<file path="src/rtl/multicycle_control.sv">
// Control FSM for a multi-cycle MIPS datapath with a shared ALU and a unified memory.
// It stalls on mem_ready and counts retired instructions.
module multicycle_control #(
    parameter int CNT_W = 32
) (
    input  logic             clk,
    input  logic             reset,
    input  logic [5:0]       OpCode,
    input  logic [5:0]       Funct,
    input  logic             mem_ready,
    output logic             PCWrite,
    output logic             PCWriteCond,
    output logic             IorD,
    output logic             MemRead,
    output logic             MemWrite,
    output logic             IRWrite,
    output logic [1:0]       RegDst,
    output logic [1:0]       MemtoReg,
    output logic             RegWrite,
    output logic [1:0]       ALUSrcA,
    output logic [1:0]       ALUSrcB,
    output logic [1:0]       ALUOp,
    output logic [1:0]       PCSource,
    output logic             ExtOp,
    output logic             LuOp,
    output logic [3:0]       state,
    output logic             instr_done,
    output logic [CNT_W-1:0] instr_count
);

    typedef enum logic [3:0] {
        S_IF     = 4'd0,
        S_ID     = 4'd1,
        S_EX_R   = 4'd2,
        S_WB_R   = 4'd3,
        S_MEMADR = 4'd4,
        S_MEM_RD = 4'd5,
        S_MEM_WB = 4'd6,
        S_MEM_WR = 4'd7,
        S_EX_I   = 4'd8,
        S_WB_I   = 4'd9,
        S_BEQ    = 4'd10,
        S_J      = 4'd11,
        S_JAL    = 4'd12,
        S_JR     = 4'd13
    } state_e;

    state_e           state_q, state_d;
    logic [CNT_W-1:0] instr_count_q, instr_count_d;
    logic             retire;

    // NOTE: state registers use non-blocking assignments so every flop samples pre-edge values.
    always_ff @(posedge clk or negedge reset) begin
        if (!reset) begin
            state_q       <= S_IF;
            instr_count_q <= '0;
        end else begin
            state_q       <= state_d;
            instr_count_q <= instr_count_d;
        end
    end

    // NOTE: every output gets a default before the case so no path infers a latch.
    always_comb begin
        state_d     = state_q;
        retire      = 1'b0;
        PCWrite     = 1'b0;
        PCWriteCond = 1'b0;
        IorD        = 1'b0;
        MemRead     = 1'b0;
        MemWrite    = 1'b0;
        IRWrite     = 1'b0;
        RegDst      = 2'b00;
        MemtoReg    = 2'b00;
        RegWrite    = 1'b0;
        ALUSrcA     = 2'b00;
        ALUSrcB     = 2'b00;
        ALUOp       = 2'b00;
        PCSource    = 2'b00;

        unique case (state_q)
            S_IF: begin
                MemRead = 1'b1;
                ALUSrcB = 2'b01;
                // The IR/PC loads are masked while reset is held so that nothing is written.
                IRWrite = mem_ready & reset;
                PCWrite = mem_ready & reset;
                if (mem_ready) state_d = S_ID;
            end
            S_ID: begin
                ALUSrcB = 2'b11;
                unique case (OpCode)
                    6'h00:   state_d = (Funct == 6'h08 || Funct == 6'h09) ? S_JR : S_EX_R;
                    6'h23,
                    6'h2b:   state_d = S_MEMADR;
                    6'h04:   state_d = S_BEQ;
                    6'h02:   state_d = S_J;
                    6'h03:   state_d = S_JAL;
                    6'h08, 6'h09, 6'h0a,
                    6'h0b, 6'h0c, 6'h0f:
                             state_d = S_EX_I;
                    default: state_d = S_IF;
                endcase
            end
            S_EX_R: begin
                ALUSrcA = (Funct == 6'h00 || Funct == 6'h02 || Funct == 6'h03) ? 2'b10 : 2'b01;
                ALUOp   = 2'b10;
                state_d = S_WB_R;
            end
            S_WB_R: begin
                RegDst   = 2'b01;
                RegWrite = 1'b1;
                retire   = 1'b1;
                state_d  = S_IF;
            end
            S_MEMADR: begin
                ALUSrcA = 2'b01;
                ALUSrcB = 2'b10;
                state_d = (OpCode == 6'h23) ? S_MEM_RD : S_MEM_WR;
            end
            S_MEM_RD: begin
                IorD    = 1'b1;
                MemRead = 1'b1;
                if (mem_ready) state_d = S_MEM_WB;
            end
            S_MEM_WB: begin
                MemtoReg = 2'b01;
                RegWrite = 1'b1;
                retire   = 1'b1;
                state_d  = S_IF;
            end
            S_MEM_WR: begin
                IorD     = 1'b1;
                MemWrite = 1'b1;
                if (mem_ready) begin
                    retire  = 1'b1;
                    state_d = S_IF;
                end
            end
            S_EX_I: begin
                ALUSrcA = 2'b01;
                ALUSrcB = 2'b10;
                ALUOp   = 2'b11;
                state_d = S_WB_I;
            end
            S_WB_I: begin
                RegWrite = 1'b1;
                retire   = 1'b1;
                state_d  = S_IF;
            end
            S_BEQ: begin
                ALUSrcA     = 2'b01;
                ALUOp       = 2'b01;
                PCWriteCond = 1'b1;
                PCSource    = 2'b01;
                retire      = 1'b1;
                state_d     = S_IF;
            end
            S_J: begin
                PCWrite  = 1'b1;
                PCSource = 2'b10;
                retire   = 1'b1;
                state_d  = S_IF;
            end
            S_JAL: begin
                PCWrite  = 1'b1;
                PCSource = 2'b10;
                RegWrite = 1'b1;
                RegDst   = 2'b10;
                MemtoReg = 2'b10;
                retire   = 1'b1;
                state_d  = S_IF;
            end
            S_JR: begin
                PCWrite  = 1'b1;
                PCSource = 2'b11;
                if (Funct == 6'h09) begin
                    RegWrite = 1'b1;
                    RegDst   = 2'b01;
                    MemtoReg = 2'b10;
                end
                retire  = 1'b1;
                state_d = S_IF;
            end
            default: state_d = S_IF;
        endcase
    end

    always_comb begin
        instr_count_d = instr_count_q;
        if (retire) instr_count_d = instr_count_q + 1'b1;
    end

    assign ExtOp       = (OpCode != 6'h0c);
    assign LuOp        = (OpCode == 6'h0f);
    assign state       = state_q;
    assign instr_done  = retire;
    assign instr_count = instr_count_q;

endmodule

</file>
<file path="config.mk">
export PLATFORM = asap7
export DESIGN_NAME = multicycle_control
export DESIGN_NICKNAME = d
export VERILOG_FILES = /design/src/rtl/multicycle_control.sv
export SDC_FILE = /design/constraint.sdc
export NUM_CORES = 1
export LEC_CHECK = 0
export ABC_CLOCK_PERIOD_IN_PS = 291
export BUFFER_PORTS_ARGS = -buffer_cell BUFx3_ASAP7_75t_R
export CORE_MARGIN = 0.75
export CORE_UTILIZATION = 54
export CORNER = BC
export CTS_CLUSTER_SIZE = 10
export DETAILED_ROUTE_END_ITERATION = 12
export MAX_ROUTING_LAYER = M5
export PLACE_DENSITY = 0.93
export RECOVER_POWER = 100
export SYNTH_ARGS = -nofsm -noshare
export SYNTH_HDL_FRONTEND = slang
export SYNTH_SLANG_ARGS = --single-unit
</file>
<file path="constraint.sdc">
# times in ps, capacitances in fF
create_clock -name clk -period 291 [get_ports clk]
set_input_delay 43.65 -clock clk [delete_from_list [all_inputs] [get_ports clk]]
set_output_delay 43.65 -clock clk [all_outputs]
set_load 1 [all_outputs]
</file>
==> impl_metrics.json <==
{
  "stdcell_count": 415,
  "postLayoutCellArea_um2": 42.5,
  "start_util_pct": 54.5,
  "grt_pass1_vias": 2527,
  "first_iter_violations": 31,
  "leakagePower_nw": 24.7,
  "root_buffer": "BUFx2",
  "pre_cts_ws_ps": 40.3,
  "fin_util_pct": 68.9,
  "critPathSlowestCell": "DFFASRHQNx1",
  "die-area_um2": 88.2,
  "fin_nets": 371,
  "clkLatencyLatePin_ps": 38,
  "final_antenna_net_count": 0,
  "powerDensity_nw_per_um2": 19800,
  "grt_use_total_pct": 12.2,
  "syn_to_final_growth_pct": 26.3,
  "regToRegStartpoint": "state[1]",
  "fin_crit_ps": 263,
  "path_class": "reg -> out",
  "period_share_pct": 90.4,
  "critical_path.top_delay_family": "buffers and inverters",
  "cp.arrival_ps": 219,
  "tightest_slew_ps": 122,
  "drc": 0,
  "r2r_cells": 5,
  "drv_cap": 0,
  "grt_pass1_wl_um": 1090,
  "path_buf_inv": 3,
  "ios": 73,
  "cp-start-kind": "flop",
  "dp_cells": 407,
  "fp.dieH_um": 9.39,
  "hold_viol": 0,
  "avgRoutedWirePerCell_um": 1.55,
  "multi_input_area_um2": 16.8,
  "wl_um": 645,
  "required_ps": 247,
  "h-tree-depth": 2,
  "vdd_drop_max_mv": 5.34,
  "critical_path.max_fanout": 8,
  "vias_per_cell": 6.31,
  "gp_congestion": 0.642,
  "tritoncts": "done",
  "ff_latch_area_um2": 13.6,
  "max_slew_margin_pct": 61.9,
  "worst-path-stages": 6,
  "synth.ff_latch_count": 36,
  "slew_violations": 0,
  "regToRegSetupSlack_ps": 36,
  "cts.path.max_buffers": 2,
  "coreArea_um2": 61.7,
  "fillerInstances": 360,
  "fin_setup_tns_ps": 0,
  "cp_common_cell": "BUFx2",
  "netlist_area_um2": 33.7,
  "grt_overflow": 0,
  "port_buffers": 72,
  "drive_gt1_share_pct": 37.3,
  "cp_slowest_stage_delay_ps": 62,
  "hold_path.class": "in -> async",
  "diodes": 0,
  "grt_max_degree": 38,
  "status": "completed",
  "die_x_um": 9.39,
  "numCtsBuffers": 5,
  "yosysWarningCount": 1,
  "reg2reg_to": "instr_count[26]",
  "fin_ws_ps": 28.1,
  "crit_chain": "BUFx2, INVx1, AND3x1, AO21x1, AND2x2, BUFx2",
  "max_freq_ghz": 3.80,
  "path_clk_slew_ps": 24,
  "synthDistinctLibCells": 30,
  "cts_resized": 0,
  "ys_seq_area_share_pct": 40.6,
  "clock_skew_ps": 3.49,
  "setup_viol": 0,
  "num_vias": 2618,
  "drt_first_pass_iters": 3,
  "placed_area_um2": 42.6,
  "postCtsSetupBuffers": 0,
  "num_rows": 29,
  "synth_cells": 248,
  "end_kind": "primary output",
  "avgSynthCellArea_um2": 0.136,
  "cts_sinks": 36,
  "rsz0062_at_grt": "false",
  "dpl.hpwl_um": 514,
  "holdBufCountCts": 0
}
## worst max path at each step
stage	startpoint	end	slack, ps
floorplan	state[0]	instr_count[27]	61
global placement	state[1]	instr_count[26]	41
detailed placement	state[1]	instr_count[26]	40
CTS	state[1]	ALUSrcA[0]	34
global route	state[1]	RegDst[0]	20
finish	state[1]	RegDst[0]	28
## metrics by stage
step                power, mW  hold WS [ps]
finish                  0.843          22.0
floorplan               0.617          26.7
CTS                     0.875          12.4
detailed placement      0.761          42.4
global placement        0.756          42.3
global route            0.873          24.2
## cells in the final DEF, fill, tap and decap left out, drive strengths merged, types with 3 or more instances in the layout
master / instances
NOR2: 9
AND3: 11
BUF: 83
OA21: 3
OR2: 8
AO221: 3
XNOR2: 30
AO21: 9
AND4: 4
OA211: 5
OR5: 9
DFFASRHQN: 36
OR4: 12
INV: 53
AND2: 7
NAND2: 4
TIEHI: 36
OR3: 23
## kinds of logic (layout without fill, tap and decap cells)
group | after synthesis | count (layout) | synth area share (%)
AOI/OAI and AO/OA | 28 | 28 | 9.32
xor gates and xnor gates | 32 | 32 | 15.7
adders and majority gates | 1 | 1 | 0.390
buffers and inverters | 62 | 136 | 9.45
DFF | 36 | 36 | 40.6
other | 1 | 36 | 0.130
and+or+nand+nor | 88 | 88 | 24.5
## cells in the mapped netlist, drive strengths merged
master     instances  area share [%]
AND2               7             1.8
AND3              11             2.9
AND4               4             1.2
AND5               1            0.35
AO21               9             2.3
AO221              3             1.3
AO32               2            0.69
AOI21              1            0.35
BUF               10             2.7
DFFASRHQN         36              41
INV               52             6.8
MAJ                1            0.39
NAND2              4             1.0
NOR2               9             2.3
OA21               3            0.91
OA211              5             1.7
OA22               2            0.87
OA33               1            0.43
OAI21              2            0.69
OR2                8             2.1
OR3               23             6.0
OR4               12             3.6
OR5                9             3.2
TIEHI              1            0.13
XNOR2             30              15
XOR2               2            0.95
## worst reg2reg max path, stage delays in order (launching register included)
cell and delay (ps):
DFFASRHQNx1 62, OA211x2 28, AO221x1 37, OR3x1 53
OR5x1 42, XNOR2x2 22
## flip-flops by register name (all words and copies together) (netlist names)
register,flops
instr_count,32
state,4
## power by group
group / internal, mW / switching, mW
logic: 0.234 / 0.214
registers: 0.235 / 0.0431
clock network: 0.0558 / 0.0619
## per-layer routing
layer  wire length, µm  global-route usage (%)  up-vias
M2                 214                    20.0     1379
M4                  60                    2.71       50
M7                   0                       -        -
M1                   -                       -      990
M6                   0                       -        0
M3                 334                    19.3      199
M5                  36                    3.90        0
## cell type report
class	instances	share of cell area, %
Clock inverter	1	0.171
Tap cell	58	3.98
Inverter	52	5.35
Multi-Input combinational cell	149	39.4
Tie cell	36	3.70
Timing Repair Buffer	76	13.6
Clock buffer	7	1.68
Sequential cell	36	32.1
Note: power is estimated with default switching activity, not from simulation.
